$ cat src/rtl/hp_accum_seq.sv
// Purpose: FP16 accumulation sequencer wrapped around an external combinational adder.
// Latency: the last operand's accept cycle is followed by one ADD cycle, then the result is presented.
// Backpressure: in_ready is low while adding or holding a result; the result is held until out_ready.
//
// Ports:
//   clk, rst                     clock and synchronous active-high reset
//   in_valid/in_ready            operand handshake: in_data (FP16), in_op (1 = subtract), in_last
//   add_a/add_b/add_op           registered operands driven into the external adder
//   add_sum/add_flag             adder result and {UF, OF} flags, combinational from add_a/add_b/add_op
//   out_valid/out_ready          result handshake: out_sum, out_flag (sticky), out_count (saturating)
module hp_accum_seq #(
    parameter int CNT_W = 8
) (
    input  logic             clk,
    input  logic             rst,
    input  logic             in_valid,
    output logic             in_ready,
    input  logic [15:0]      in_data,
    input  logic             in_op,
    input  logic             in_last,
    output logic [15:0]      add_a,
    output logic [15:0]      add_b,
    output logic             add_op,
    input  logic [15:0]      add_sum,
    input  logic [1:0]       add_flag,
    output logic             out_valid,
    input  logic             out_ready,
    output logic [15:0]      out_sum,
    output logic [1:0]       out_flag,
    output logic [CNT_W-1:0] out_count
);

    typedef enum logic [1:0] {
        S_IDLE = 2'd0,
        S_ADD  = 2'd1,
        S_DONE = 2'd2
    } state_t;

    state_t state_q;
    state_t state_d;

    logic [15:0]      acc_q;
    logic [15:0]      b_q;
    logic             op_q;
    logic             last_q;
    logic [1:0]       flag_q;
    logic [CNT_W-1:0] cnt_q;

    localparam logic [CNT_W-1:0] CNT_ONE = {{(CNT_W-1){1'b0}}, 1'b1};
    localparam logic [CNT_W-1:0] CNT_MAX = {CNT_W{1'b1}};

    // State register
    always_ff @(posedge clk) begin
        if (rst) begin
            state_q <= S_IDLE;
        end else begin
            state_q <= state_d;
        end
    end

    // Next-state logic
    always_comb begin
        state_d = state_q;
        unique case (state_q)
            S_IDLE:  if (in_valid) state_d = S_ADD;
            S_ADD:   state_d = last_q ? S_DONE : S_IDLE;
            S_DONE:  if (out_ready) state_d = S_IDLE;
            default: state_d = S_IDLE;
        endcase
    end

    // Handshake outputs, decoded from state only
    always_comb begin
        in_ready  = 1'b0;
        out_valid = 1'b0;
        unique case (state_q)
            S_IDLE:  in_ready  = 1'b1;
            S_DONE:  out_valid = 1'b1;
            default: ;
        endcase
    end

    // Datapath. The adder sees add_a/add_b/add_op stable for the whole ADD
    // cycle; its result is captured unconditionally, even when flags are raised,
    // so NaN/Inf patterns propagate into the sum while the flags stay sticky.
    always_ff @(posedge clk) begin
        if (rst) begin
            acc_q  <= 16'h0000;
            b_q    <= 16'h0000;
            op_q   <= 1'b0;
            last_q <= 1'b0;
            flag_q <= 2'b00;
            cnt_q  <= '0;
        end else begin
            unique case (state_q)
                S_IDLE: begin
                    if (in_valid) begin
                        b_q    <= in_data;
                        op_q   <= in_op;
                        last_q <= in_last;
                    end
                end
                S_ADD: begin
                    acc_q  <= add_sum;
                    flag_q <= flag_q | add_flag;
                    if (cnt_q != CNT_MAX) begin
                        cnt_q <= cnt_q + CNT_ONE;
                    end
                end
                S_DONE: begin
                    // Clearing on consume means the next accumulation starts from +0.
                    if (out_ready) begin
                        acc_q  <= 16'h0000;
                        flag_q <= 2'b00;
                        cnt_q  <= '0;
                    end
                end
                default: ;
            endcase
        end
    end

    assign add_a     = acc_q;
    assign add_b     = b_q;
    assign add_op    = op_q;
    assign out_sum   = acc_q;
    assign out_flag  = flag_q;
    assign out_count = cnt_q;

endmodule

$ cat config.mk
export PLATFORM = ihp-sg13g2
export DESIGN_NAME = hp_accum_seq
export DESIGN_NICKNAME = d
export VERILOG_FILES = /design/src/rtl/hp_accum_seq.sv
export SDC_FILE = /design/constraint.sdc
export NUM_CORES = 1
export LEC_CHECK = 0
export BUFFER_PORTS_ARGS = -buffer_cell sg13g2_buf_2
export CAP_MARGIN = 15
export CORE_ASPECT_RATIO = 1.4
export CORE_MARGIN = 20
export CORE_UTILIZATION = 43
export DETAILED_ROUTE_END_ITERATION = 6
export GPL_TIMING_DRIVEN = 0
export PLACE_DENSITY = 0.74
export SYNTH_ARGS = -nofsm -noshare
export SYNTH_HDL_FRONTEND = slang
export SYNTH_SLANG_ARGS = --single-unit
$ cat constraint.sdc
create_clock -name clk -period 0.93 [get_ports clk]
set_input_delay 0.093 -clock clk [delete_from_list [all_inputs] [get_ports clk]]
set_output_delay 0.093 -clock clk [all_outputs]
set_load 0.01 [all_outputs]
-- Yosys cells after proc, flatten, opt, wreduce, memory -nomap -nowiden
Cells that the tools add are included.
- register bits after elaboration: 46
- $add $sub $neg: 1
- eq/ne operators: 6
- muxes and demuxes: 12
- bitwise gates (word level): 1
- reductions and logical operators: 6
- operators with widths (operator ; number):
    16-bit case mux with 2 select lines ; 1
    16-bit 2-to-1 mux ; 1
    8-bit 2-to-1 mux ; 2
    8-bit case mux with 2 select lines ; 1
    8-bit by 1-bit adder with 8-bit output (second input constant) ; 1
    8-bit != test (second input constant) ; 1
    2-bit 2-to-1 mux ; 3
    2-bit != test (second input constant) ; 3
    2-bit case mux with 3 select lines ; 1
    2-bit AND reduction ; 3
    2-bit case mux with 2 select lines ; 1
    3-bit AND reduction ; 1
    2-bit by 1-bit equality test with 1-bit output (second input constant) ; 1
    2-bit equality test (second input constant) ; 1
    2-bit zero test ; 1
    1-bit 2-to-1 mux ; 2
    2-bit OR ; 1
    2-bit nonzero test ; 1

-- Longest topological paths before layout
Gate-level depths: netlist of the first run.
- depth in word-level cells: 3
- mapped depth: 6

-- Least setup slack after synthesis of the first run
No wires, ideal clock.
- path kind: register to register
- start: reg state_q[0]
- end: reg acc_q[10], in the netlist add_a[10]
- arrival: 795 ps
- setup slack: 12 ps
- cell stages (with the launch flop): 7
- buffers on the path: 2
- clock period less this slack: 918 ps
- path through: dfrbpq_1 -> nand3b_1 -> and2_1 -> buf_8 -> buf_16 -> a22oi_1 -> nor2_1
- longest elaborated chain between the ends: 3
- elaborated cells on any way between the ends: 6
- RTL lines (element ; line ; text):
    start, declared ; 39 ; state_t state_q;
    start signal, assigned ; 57 ; state_q <= state_d;
    2-bit equality test or 2-bit by 1-bit equality test with 1-bit output (tied branches) ; 95 ; unique case (state_q)
    2-bit != test (no line) or 2-bit nonzero test (tied branches) ; -- ;
    2-bit AND reduction (no line) ; -- ;
    end signal, assigned ; 104 ; acc_q <= add_sum;
    end, declared ; 42 ; logic [15:0] acc_q;
Parallel ways exist; a longest one is shown, timed or not.
A chain may end at the register's enable or synchronous reset.

-- Worst setup path after layout of the first run
- start: reg state_q[0]
- end: reg cnt_q[7], in the netlist out_count[7]
- longest elaborated chain between the ends: 3
- elaborated cells on any way between the ends: 7
- RTL lines (element ; line ; text):
    2-bit by 1-bit equality test with 1-bit output or 2-bit equality test (tied branches) ; 95 ;
    2-bit != test (no line) or 2-bit nonzero test (tied branches) ; -- ;
    3-bit AND reduction (no line) ; -- ;
    end signal, assigned ; 107 ; cnt_q <= cnt_q + CNT_ONE;
    end, declared ; 47 ; logic [CNT_W-1:0] cnt_q;
Parallel ways exist; a longest one is shown, timed or not.

==> run metrics, run 1 <==
height of the die 153 um; via count normalized by instance count 5.13; area after detailed placement 5220 um^2; fraction of post-synthesis cell area in the top cell type by area 0.579; Final WS setup -0.0300 ns; Required @ worst endpoint 1.03 ns; leading register cell type out of synthesis dfrbpq_1; number of input and output port buffers inserted 99; synth-to-layout area growth 55.1%; pins over their fanout limit 0; global routing's busiest layer Metal2; CP endpoint kind flip-flop; setup tns final -0.370 ns; Fin Clk Skew 0.00848 ns; post-synthesis cell type with the largest combined area dfrbpq_1; violations in the final reports setup timing; worst-skew pair later-pin latency 0.23 ns; global placer's final weighted congestion 0.537; type of origin of the critical path flip-flop; global-route track usage on Metal3 0.0974; number of top-level pins 101; routing usage on Metal2 0.211; Least-Margin Pin Slew 0.239 ns; antenna diode count 0; routed wire length per instance 24.0 um; aggregate routed wire length 9980 um; crit path kind flip-flop to flip-flop; Clk pin slew, worst setup/hold paths 0.05 ns; first-iteration detailed-routing DRC count 104; overall fraction of global-route tracks in use 0.0739; Hold Crit Depth 3; worst-case register-to-register setup slack -0.03 ns; Hold Crit Endpoint last_q; initial core utilization 0.443; die width 120 um; Row Count 29; wire length of the first global-routing pass 14,600 um; Seq cells post-synth 46; iteration count of the initial detailed-routing pass 4; crit path max fanout 5; total global routing overflow 0; maximum number of pins on one net before global-route repair 9; die footprint 18,400 um^2; Detail Route Antenna Nets 0; area of the placeable core 8790 um^2; cts hold-fix bufs 0; total of endpoints with negative setup slack in the final report 23; shortest period the worst path allows 0.960 ns; class of the tightest hold or removal check input pin to flip-flop; number of vias after detailed routing 2,133; MaxCap Viol Count 0; Multi-input gate area 1480 um^2; outcome finished, violations left; Period Utilization, post-route 1.03; number of clock sinks 46; area taken by flip-flops and latches 2270 um^2; RSZ-0062 raised after global routing yes; terminus of the critical flop-to-flop path out_count[7]; net total in the final layout 456; worst max-slew margin expressed relative to the limit 0.905; mapped cell area 3890 um^2; number of pins with negative max-slew slack in the final report 0; Max clock buf depth 2; worst reg2reg path startpoint state_q[0]; part of the Yosys area used for sequential elements 0.579; global-route track usage on Metal4 0; share of post-route cells with drive strength above 1 0.433; Avg Synthesized Cell Area 16.9 um^2; top area cells in the synthesized netlist dfrbpq_1, nand2_1, a21oi_1; Arr. time, crit path 1.06 ns; Max H-tree Level 3; power density normalized to cell area 694 nW/um^2; Unique masters post-synth 25; worst ir drop on vdd 6.65 mV; root buffer selected by CTS buf_4; hold wc startpoint in_last; Fill cells 431; post-route design area 6030 um^2; vias in the first global route 2,082; sum of internal, switching and leakage power 0.00419 W; Synthesis Warnings 1; antenna violations before repair 0; clock tree from TritonCTS done; logic depth of the worst register-to-register path 6; hold slack final 0.0221 ns; instance count of the mapped netlist 230; count of inserted tapcells 0; post-place setup slack -0.527 ns; TritonCTS Buffers 9; highest attainable clock frequency 1040 MHz; endpoints failing hold 0; DRC viols 0; leakage 218 nW; dpl hpwl 7700 um
[power breakdown]
group | switching [W] | internal [W] | total (W)
Clock | 0.000432 | 0.000362 | 0.000795
Combinational | 0.000261 | 0.000307 | 0.000568
Sequential | 0.0000396 | 0.00278 | 0.00282
[metal layers]
metal	wire length, um	up-vias	part of all wire
Metal1	-	1135	-
Metal2	5810	952	0.58
Metal3	3880	46	0.39
Metal4	278	0	0.028
Metal5	0	-	0
[through the flow]
stage / cells / util
6_report: 416 / 0.687
5_1_grt: 416 / 0.687
4_1_cts: 415 / 0.662
3_5_place_dp: 388 / 0.594
3_3_place_gp: 374 / 0.582
2_1_floorplan: 275 / -
[sequential cells by signal, indices dropped and copies added (netlist names)]
register / flops
state_q: 2
out_flag: 2
last_q: 1
add_op: 1
add_a: 16
out_count: 8
add_b: 16
[cell type report]
class | instances | share of cell area
clock buffers | 9 | 0.0216
repair buffers | 132 | 0.241
flip-flops and latches | 46 | 0.376
clock inverters | 2 | 0.00180
plain buffers | 27 | 0.0535
multi-input cells | 148 | 0.245
inverters | 6 | 0.00541
tie cells | 46 | 0.0553
[kinds of logic (layout without fill, tap and decap cells)]
group | Yosys count | count (layout) | share of synthesized area
AO/OA/AOI/OAI | 52 | 52 | 0.132
buffers and inverters | 35 | 176 | 0.0844
flip-flops | 46 | 46 | 0.579
other | 1 | 46 | 0.00187
AND/OR/NAND/NOR | 96 | 96 | 0.203
[critical path, stage by stage, from the launching register on]
cell,delay (ns)
dfrbpq_2,0.20
buf_8,0.07
nor2b_1,0.09
buf_2,0.12
and4_2,0.20
a21oi_2,0.07
nor3_2,0.07
[worst max-delay path by stage]
stage	endpoint	start	slack, ns	cells past startpoint
after detailed placement	add_b[2]	state_q[0]	-0.53	9
after floorplan	add_a[10]	state_q[0]	0.01	6
after global placement	add_a[13]	state_q[0]	-0.13	6
after CTS	add_a[13]	state_q[0]	-0.03	8
final	out_count[7]	state_q[0]	-0.03	6
after global routing	add_a[11]	state_q[0]	-0.09	7
[what timing repair did]
action | 4_1_cts | 5_1_grt
setup buffers | 19 | 5
resized for setup | 57 | 36
cloned | 0 | 0
endpoints found under the setup margin | 47 | 47
pin swaps | 32 | 25
[synth_stat cells, types with 2 or more instances]
cell / count
a221oi_1: 2
nor2_1: 23
a21oi_1: 28
nor2b_1: 3
nand3_1: 7
nand4_1: 5
a22oi_1: 17
nand2_1: 39
and2_1: 6
o21ai_1: 5
buf_1: 21
buf_8: 2
and4_1: 2
inv_1: 6
nor3_1: 3
dfrbpq_1: 46
nand2b_1: 4
buf_2: 4
[placed cells by master, fill, tap and decap left out]
| cell type | netlist | final |
|---|---|---|
| buf_4 | 1 | 11 |
| o21ai_1 | 5 | 5 |
| nor2b_2 | 0 | 1 |
| nor2b_1 | 3 | 2 |
| and2_1 | 6 | 4 |
| a22oi_1 | 17 | 17 |
| buf_16 | 1 | 6 |
| nand2_1 | 39 | 24 |
| and4_1 | 2 | 1 |
| nand4_1 | 5 | 5 |
| nor2_1 | 23 | 20 |
| nand3_1 | 7 | 7 |
| tiehi | 1 | 46 |
| nand3b_1 | 1 | 1 |
| nor4_1 | 1 | 1 |
| and3_1 | 1 | 1 |
| and4_2 | 0 | 1 |
| and2_2 | 0 | 2 |
| a21oi_2 | 0 | 15 |
| buf_8 | 2 | 12 |
| a21oi_1 | 28 | 13 |
| inv_1 | 6 | 8 |
| nor2_2 | 0 | 3 |
| nand2_2 | 1 | 16 |
| dfrbpq_1 | 46 | 38 |
| buf_1 | 21 | 37 |
| nand2b_1 | 4 | 4 |
| nor3_2 | 0 | 3 |
| buf_2 | 4 | 102 |
| dfrbpq_2 | 0 | 8 |
| a221oi_1 | 2 | 2 |
Note: power is estimated with default switching activity, not from simulation.
==> inputs of run 2 (changes only) <==
--- a/config.mk
+++ b/config.mk
@@ -13,6 +13,7 @@
 export DETAILED_ROUTE_END_ITERATION = 6
 export GPL_TIMING_DRIVEN = 0
 export PLACE_DENSITY = 0.74
+export SETUP_SLACK_MARGIN = 0.15
 export SYNTH_ARGS = -nofsm -noshare
 export SYNTH_HDL_FRONTEND = slang
 export SYNTH_SLANG_ARGS = --single-unit
==> run 2 against run 1 <==
Effect of this change: the flow still finishes with violations (setup timing); cell count rose by 4.1%; critical path depth rose by 2; die area did not move; routed wire length rose by 4.3%; fmax fell by 3.9%; total power rose by 4.6%; critical path type unchanged; critical endpoint is now add_a[15]; largest power group unchanged.
==> run metrics, run 2 (synthesized netlist as in run 1, its figures left out) <==
Most common cell on crit path buf_8; post-route design area 6500 um^2 (+7.7%); max incr delay on CP 0.20 ns (about the same); area after detailed placement 5240 um^2 (+0.38%); leakage 202 nW (-7.2%); first-iteration detailed-routing DRC count 137 (+32%); worst max-slew margin expressed relative to the limit 0.899 (-0.00572); MaxCap Viol Count 0 (unchanged); height of the die 153 um (unchanged); synth-to-layout area growth 67.0%; antenna violations before repair 0 (unchanged); endpoints failing hold 0 (unchanged); worst-case register-to-register setup slack -0.07 ns (-0.04 ns); type of origin of the critical path flip-flop; Row Count 29 (unchanged); worst-skew pair later-pin latency 0.23 ns (about the same); area taken by flip-flops and latches 2270 um^2 (about the same); dpl hpwl 7490 um (-2.8%); count of inserted tapcells 0 (unchanged); leading cell type in the layout, fill and taps excluded buf_2; TritonCTS Buffers 9 (unchanged); CP endpoint kind flip-flop; Required @ worst endpoint 1.04 ns (about the same); RSZ-0062 raised after global routing yes; wire length of the first global-routing pass 14,900 um (+2.4%); number of pins with negative max-slew slack in the final report 0 (unchanged); shortest period the worst path allows 0.999 ns (+0.0394 ns); sum of internal, switching and leakage power 0.00438 W (+4.6%); Least-Margin Pin Slew 0.254 ns (+0.0143 ns); overall fraction of global-route tracks in use 0.0749 (+0.000949); Arr. time, crit path 1.11 ns (+0.05 ns); routed wire length per instance 24.0 um (+0.18%); Detail Route Antenna Nets 0 (unchanged); Top Family by Delay on Critical Path buffers and inverters; Fill cells 391 (-9.3%); number of top-level pins 101 (unchanged); antenna diode count 0 (unchanged); aggregate routed wire length 10,400 um (+4.3%); cells along the critical path buf_8, nand3b_1, and2_1, buf_8, buf_2, buf_8, a22oi_1, nor2_1; final core area utilization 0.740 (+0.0529); Fin Clk Skew 0.00671 ns (-0.00177 ns); class of the tightest hold or removal check input pin to flip-flop; number of input and output port buffers inserted 99 (unchanged); hold slack final 0.0346 ns (+0.0125 ns); worst ir drop on vdd 8.31 mV (+25%); Period Utilization, post-route 1.07 (+0.0424); post-place setup slack -0.425 ns (+0.102 ns); initial core utilization 0.443 (unchanged); share of post-route cells with drive strength above 1 0.457 (+0.0246); Clk pin slew, worst setup/hold paths 0.05 ns (about the same); iteration count of the initial detailed-routing pass 4 (unchanged); Multi-input gate area 1530 um^2 (+3.6%); CP max stage cell dfrbpq_2; die footprint 18,400 um^2 (unchanged); die width 120 um (unchanged); total of endpoints with negative setup slack in the final report 33 (+43%); global placer's final weighted congestion 0.543 (+1.1%); vias in the first global route 2,116 (+1.6%); outcome finished, violations left; root buffer selected by CTS buf_4; Max clock buf depth 2 (unchanged); maximum number of pins on one net before global-route repair 9 (unchanged); net total in the final layout 468 (+2.6%); pins over their fanout limit 0 (unchanged); power density normalized to cell area 674 nW/um^2 (-2.9%); total global routing overflow 0 (unchanged); Max H-tree Level 3 (unchanged); number of vias after detailed routing 2,175 (+2.0%); number of clock sinks 46 (unchanged); crit path max fanout 6 (+1); via count normalized by instance count 5.02 (-2.0%); WP buf/inv 4 (+2); most used cells in the layout excluding fill and tap cells buf_2, tiehi, buf_1, dfrbpq_1, a21oi_2; highest attainable clock frequency 1000 MHz (-3.9%); clock tree from TritonCTS done; cts hold-fix bufs 0 (unchanged); Final WS setup -0.0694 ns (-0.0394 ns); violations in the final reports setup timing; DRC viols 0 (unchanged); crit path kind flip-flop to flip-flop; area of the placeable core 8790 um^2 (unchanged)
run 2: cell types whose count changed in the layout (fill, tap and decap cells not counted), sizes merged:
cell	delta
buf	+17
run 2: path summary, 6_finish.rpt:
path	start	to	depth (start not counted)
max	state_q[0]	add_a[15]	8
min	in_data[2]	add_b[2]	3
max reg2reg	state_q[0]	add_a[15]	8
min reg2reg	out_flag[1]	out_flag[1]	2
run 2: where the power goes:
group / switching [W] / internal [W] / total [W]
Combinational: 0.000289 / 0.000390 / 0.000679
Clock: 0.000452 / 0.000423 / 0.000876
Sequential: 0.0000408 / 0.00278 / 0.00282
run 2: timing repair:
action,4_1_cts,5_1_grt
pin swaps,52,31
setup endpoints to repair,49,49
cloned,0,0
gates resized for setup,80,33
setup buffers,23,6
run 2: routing by layer:
layer,GRT usage,up-vias,wire (um)
Metal3,0.0938,31,3680
Metal4,0,0,255
Metal2,0.219,980,6460
Metal5,0,-,0
Metal1,-,1164,-
run 2: final cells by class:
cell class / count / share of cell area
plain buffers: 29 / 0.0625
tie cells: 46 / 0.0514
clock inverters: 2 / 0.00168
flip-flops and latches: 46 / 0.349
multi-input cells: 148 / 0.236
repair buffers: 142 / 0.269
clock buffers: 14 / 0.0257
inverters: 6 / 0.00503
run 2: per-stage QoR:
| step | TNS, ns | cells |
|---|---|---|
| finish | -1.15 | 433 |
| global route | -2.73 | 433 |
| CTS | -0.819 | 427 |
| detailed placement | -10.36 | 388 |
| global placement | -1.74 | 374 |
| floorplan | 0 | 275 |
run 2: tightest hold or removal path: stages:
cell and delay [ns]:
buf_2 0.06, nand2_2 0.03, a21oi_2 0.04
==> inputs of run 3 (changes only) <==
--- a/config.mk
+++ b/config.mk
@@ -9,10 +9,10 @@
 export CAP_MARGIN = 15
 export CORE_ASPECT_RATIO = 1.4
 export CORE_MARGIN = 20
-export CORE_UTILIZATION = 43
+export CORE_UTILIZATION = 49
 export DETAILED_ROUTE_END_ITERATION = 6
 export GPL_TIMING_DRIVEN = 0
-export PLACE_DENSITY = 0.74
+export PLACE_DENSITY = 0.8
 export SETUP_SLACK_MARGIN = 0.15
 export SYNTH_ARGS = -nofsm -noshare
 export SYNTH_HDL_FRONTEND = slang
==> constraint.sdc (replaced) <==
create_clock -name clk -period 1 [get_ports clk]
set_input_delay 0.1 -clock clk [delete_from_list [all_inputs] [get_ports clk]]
set_output_delay 0.1 -clock clk [all_outputs]
set_load 0.01 [all_outputs]
==> run 3 against run 2 <==
Effect of this change: the flow still finishes with violations (setup timing); sequential cell count is the same; sequential share of layout area rose by 1.7 points; design area down 4.8%; critical path depth is 1 higher; fmax is 2.5% lower; core utilization rose by 7.0 points; routed wire length down 1.6%; clock-buffer cell count unchanged; clock skew down 0.0027 ns; worst setup slack improved by 0.044 ns; worst hold slack about the same; critical path type unchanged; largest cell class unchanged.
==> run metrics, run 3 (synthesized netlist as in run 1, its figures left out) <==
vias in the first global route 2,227 (+5.2%); max incr delay on CP 0.20 ns (about the same); outcome finished, violations left; cells along the critical path buf_8, nor2_2, and2_2, buf_8, buf_16, buf_16, buf_16, nand2_1, a21oi_1; Arr. time, crit path 1.13 ns (+0.02 ns); logic depth of the worst register-to-register path 9 (+1); worst reg2reg path startpoint state_q[0]; synth-to-layout area growth 59.0%; share of post-route cells with drive strength above 1 0.419 (-0.0385); logic gate share of total power 0.141 (-0.014); TritonCTS Buffers 9 (unchanged); Hold Crit Endpoint add_b[5]; pins over their fanout limit 0 (unchanged); CP max stage cell dfrbpq_2; endpoints failing hold 0 (unchanged); Top Family by Delay on Critical Path buffers and inverters; overall fraction of global-route tracks in use 0.0842 (+0.00936); CP endpoint kind flip-flop; maximum number of pins on one net before global-route repair 9 (unchanged); Max clock buf depth 2 (unchanged); net total in the final layout 460 (-1.7%); via count normalized by instance count 5.16 (+2.7%); post-route design area 6190 um^2 (-4.8%); Period Utilization, post-route 1.02 (-0.0496); MaxCap Viol Count 0 (unchanged); initial core utilization 0.509 (+0.0664); worst max-slew margin expressed relative to the limit 0.911 (+0.0125); Fin Clk Skew 0.00406 ns (-0.00265 ns); hold wc startpoint in_data[5]; leakage 144 nW (-29%); number of top-level pins 101 (unchanged); number of input and output port buffers inserted 99 (unchanged); cts hold-fix bufs 0 (unchanged); cell depth of the worst setup path 9 (+1); Max H-tree Level 3 (unchanged); clock tree from TritonCTS done; class of the tightest hold or removal check input pin to flip-flop; die width 115 um (-4.2%); terminus of the critical flop-to-flop path add_op; die footprint 16,800 um^2 (-8.7%); aggregate routed wire length 10,200 um (-1.6%); most used cells in the layout excluding fill and tap cells buf_2, tiehi, buf_1, dfrbpq_1, nand2_1; RSZ-0062 raised after global routing yes; leading cell type in the layout, fill and taps excluded buf_2; crit path kind flip-flop to flip-flop; Crit. Startpoint state_q[0]; number of clock sinks 46 (unchanged); routed wire length per instance 24.1 um (+0.29%); portion of total power attributed to sequential cells 0.657 (+0.012); highest attainable clock frequency 976 MHz (-2.5%); clock network fraction of total power 0.202 (+0.002); total global routing overflow 0 (unchanged); number of vias after detailed routing 2,192 (+0.78%); crit path max fanout 8 (+2); Row Count 27 (-6.9%); count of inserted tapcells 0 (unchanged); fraction of power spent switching nets 0.175 (-0.00346); Most common cell on crit path buf_16; iteration count of the initial detailed-routing pass 4 (unchanged); Detail Route Antenna Nets 0 (unchanged); global placer's final weighted congestion 0.563 (+3.7%); WP buf/inv 5 (+1); violations in the final reports setup timing; Fill cells 306 (-22%); Hold Crit Depth 3 (unchanged); worst-case register-to-register setup slack -0.02 ns (+0.04 ns); antenna diode count 0 (unchanged); power density normalized to cell area 645 nW/um^2 (-4.2%); Multi-input gate area 1460 um^2 (-4.7%); dpl hpwl 7460 um (-0.44%); wire length of the first global-routing pass 15,600 um (+4.5%); root buffer selected by CTS buf_4; height of the die 145 um (-4.7%); area of the placeable core 7640 um^2 (-13%); Clk pin slew, worst setup/hold paths 0.05 ns (about the same); P_int 0.00329 W (-8.4%); antenna violations before repair 0 (unchanged); area taken by flip-flops and latches 2270 um^2 (about the same); shortest period the worst path allows 1.02 ns (+0.0256 ns); number of pins with negative max-slew slack in the final report 0 (unchanged); final core area utilization 0.810 (+0.0700); Least-Margin Pin Slew 0.222 ns (-0.0313 ns); Required @ worst endpoint 1.11 ns (+0.07 ns); area after detailed placement 5230 um^2 (-0.17%); DRC viols 0 (unchanged); total of endpoints with negative setup slack in the final report 11 (-67%); worst ir drop on vdd 6.23 mV (-25%); type of origin of the critical path flip-flop; switching power 0.000700 W (-11%); Final WS setup -0.0250 ns (+0.0444 ns); worst-skew pair later-pin latency 0.23 ns (about the same); first-iteration detailed-routing DRC count 179 (+31%)
[run 3: changes by cell type in the layout (fill, tap and decap cells not counted), moves of 2 or more]
cell     previous run  this run
a21oi_1             7        14
a21oi_2            21        14
buf_16             12         8
buf_2             102       100
buf_8              16        14
nand2_1            20        24
nand2_2            20        16
[run 3: worst min-delay path, cell delays in order]
cell and delay (ns):
buf_2 0.06, nand2_2 0.03, a21oi_1 0.04
[run 3: metal layers]
layer	share of wire	GRT usage	up-vias	routed length, um
Metal1	-	-	1150	-
Metal4	0.034	0	0	348
Metal5	0	0	-	0
Metal2	0.59	0.249	989	6040
Metal3	0.38	0.108	53	3850
[run 3: power by group through the flow]
stage          Clock [W]  Sequential [W]  Combinational (W)
5_1_grt         0.000896         0.00263           0.000608
6_report        0.000805         0.00262           0.000564
2_1_floorplan          0         0.00267           0.000173
3_3_place_gp           0         0.00266           0.000352
4_1_cts         0.000823         0.00262           0.000524
3_5_place_dp           0         0.00265           0.000381
[run 3: metrics by stage]
step	cells	setup slack, ns	total power, W	hold WS (ns)	TNS (ns)
after floorplan	275	0.103	0.00284	0.206	0
after global placement	374	-0.0263	0.00301	0.271	-0.207
after detailed placement	388	-0.437	0.00304	0.274	-8.68
after CTS	421	0.0111	0.00397	0.0247	0
after global routing	425	-0.0589	0.00413	0.0119	-0.598
final	425	-0.0250	0.00399	0.0342	-0.193
[run 3: repair_timing]
action,4_1_cts,5_1_grt
endpoints found under the setup margin,48,48
setup buffers,17,4
gates cloned,0,0
gates resized for setup,67,22
pin swaps,42,16
[run 3: area by class of cell]
type / instances / share of cell area
multi-input combinational: 148 / 0.236
clock inverter: 2 / 0.00176
tie: 46 / 0.0540
sequential: 46 / 0.367
clock buffer: 14 / 0.0270
inverter: 6 / 0.00557
buffer: 29 / 0.0607
timing repair buffer: 134 / 0.248
[run 3: worst max path at each step]
| stage | endpoint | slack (ns) |
|---|---|---|
| 3_5_place_dp | add_b[12] | -0.44 |
| 6_report | add_op | -0.02 |
| 3_3_place_gp | add_a[14] | -0.03 |
| 4_1_cts | add_b[14] | 0.01 |
| 2_1_floorplan | add_a[10] | 0.10 |
| 5_1_grt | add_b[2] | -0.06 |
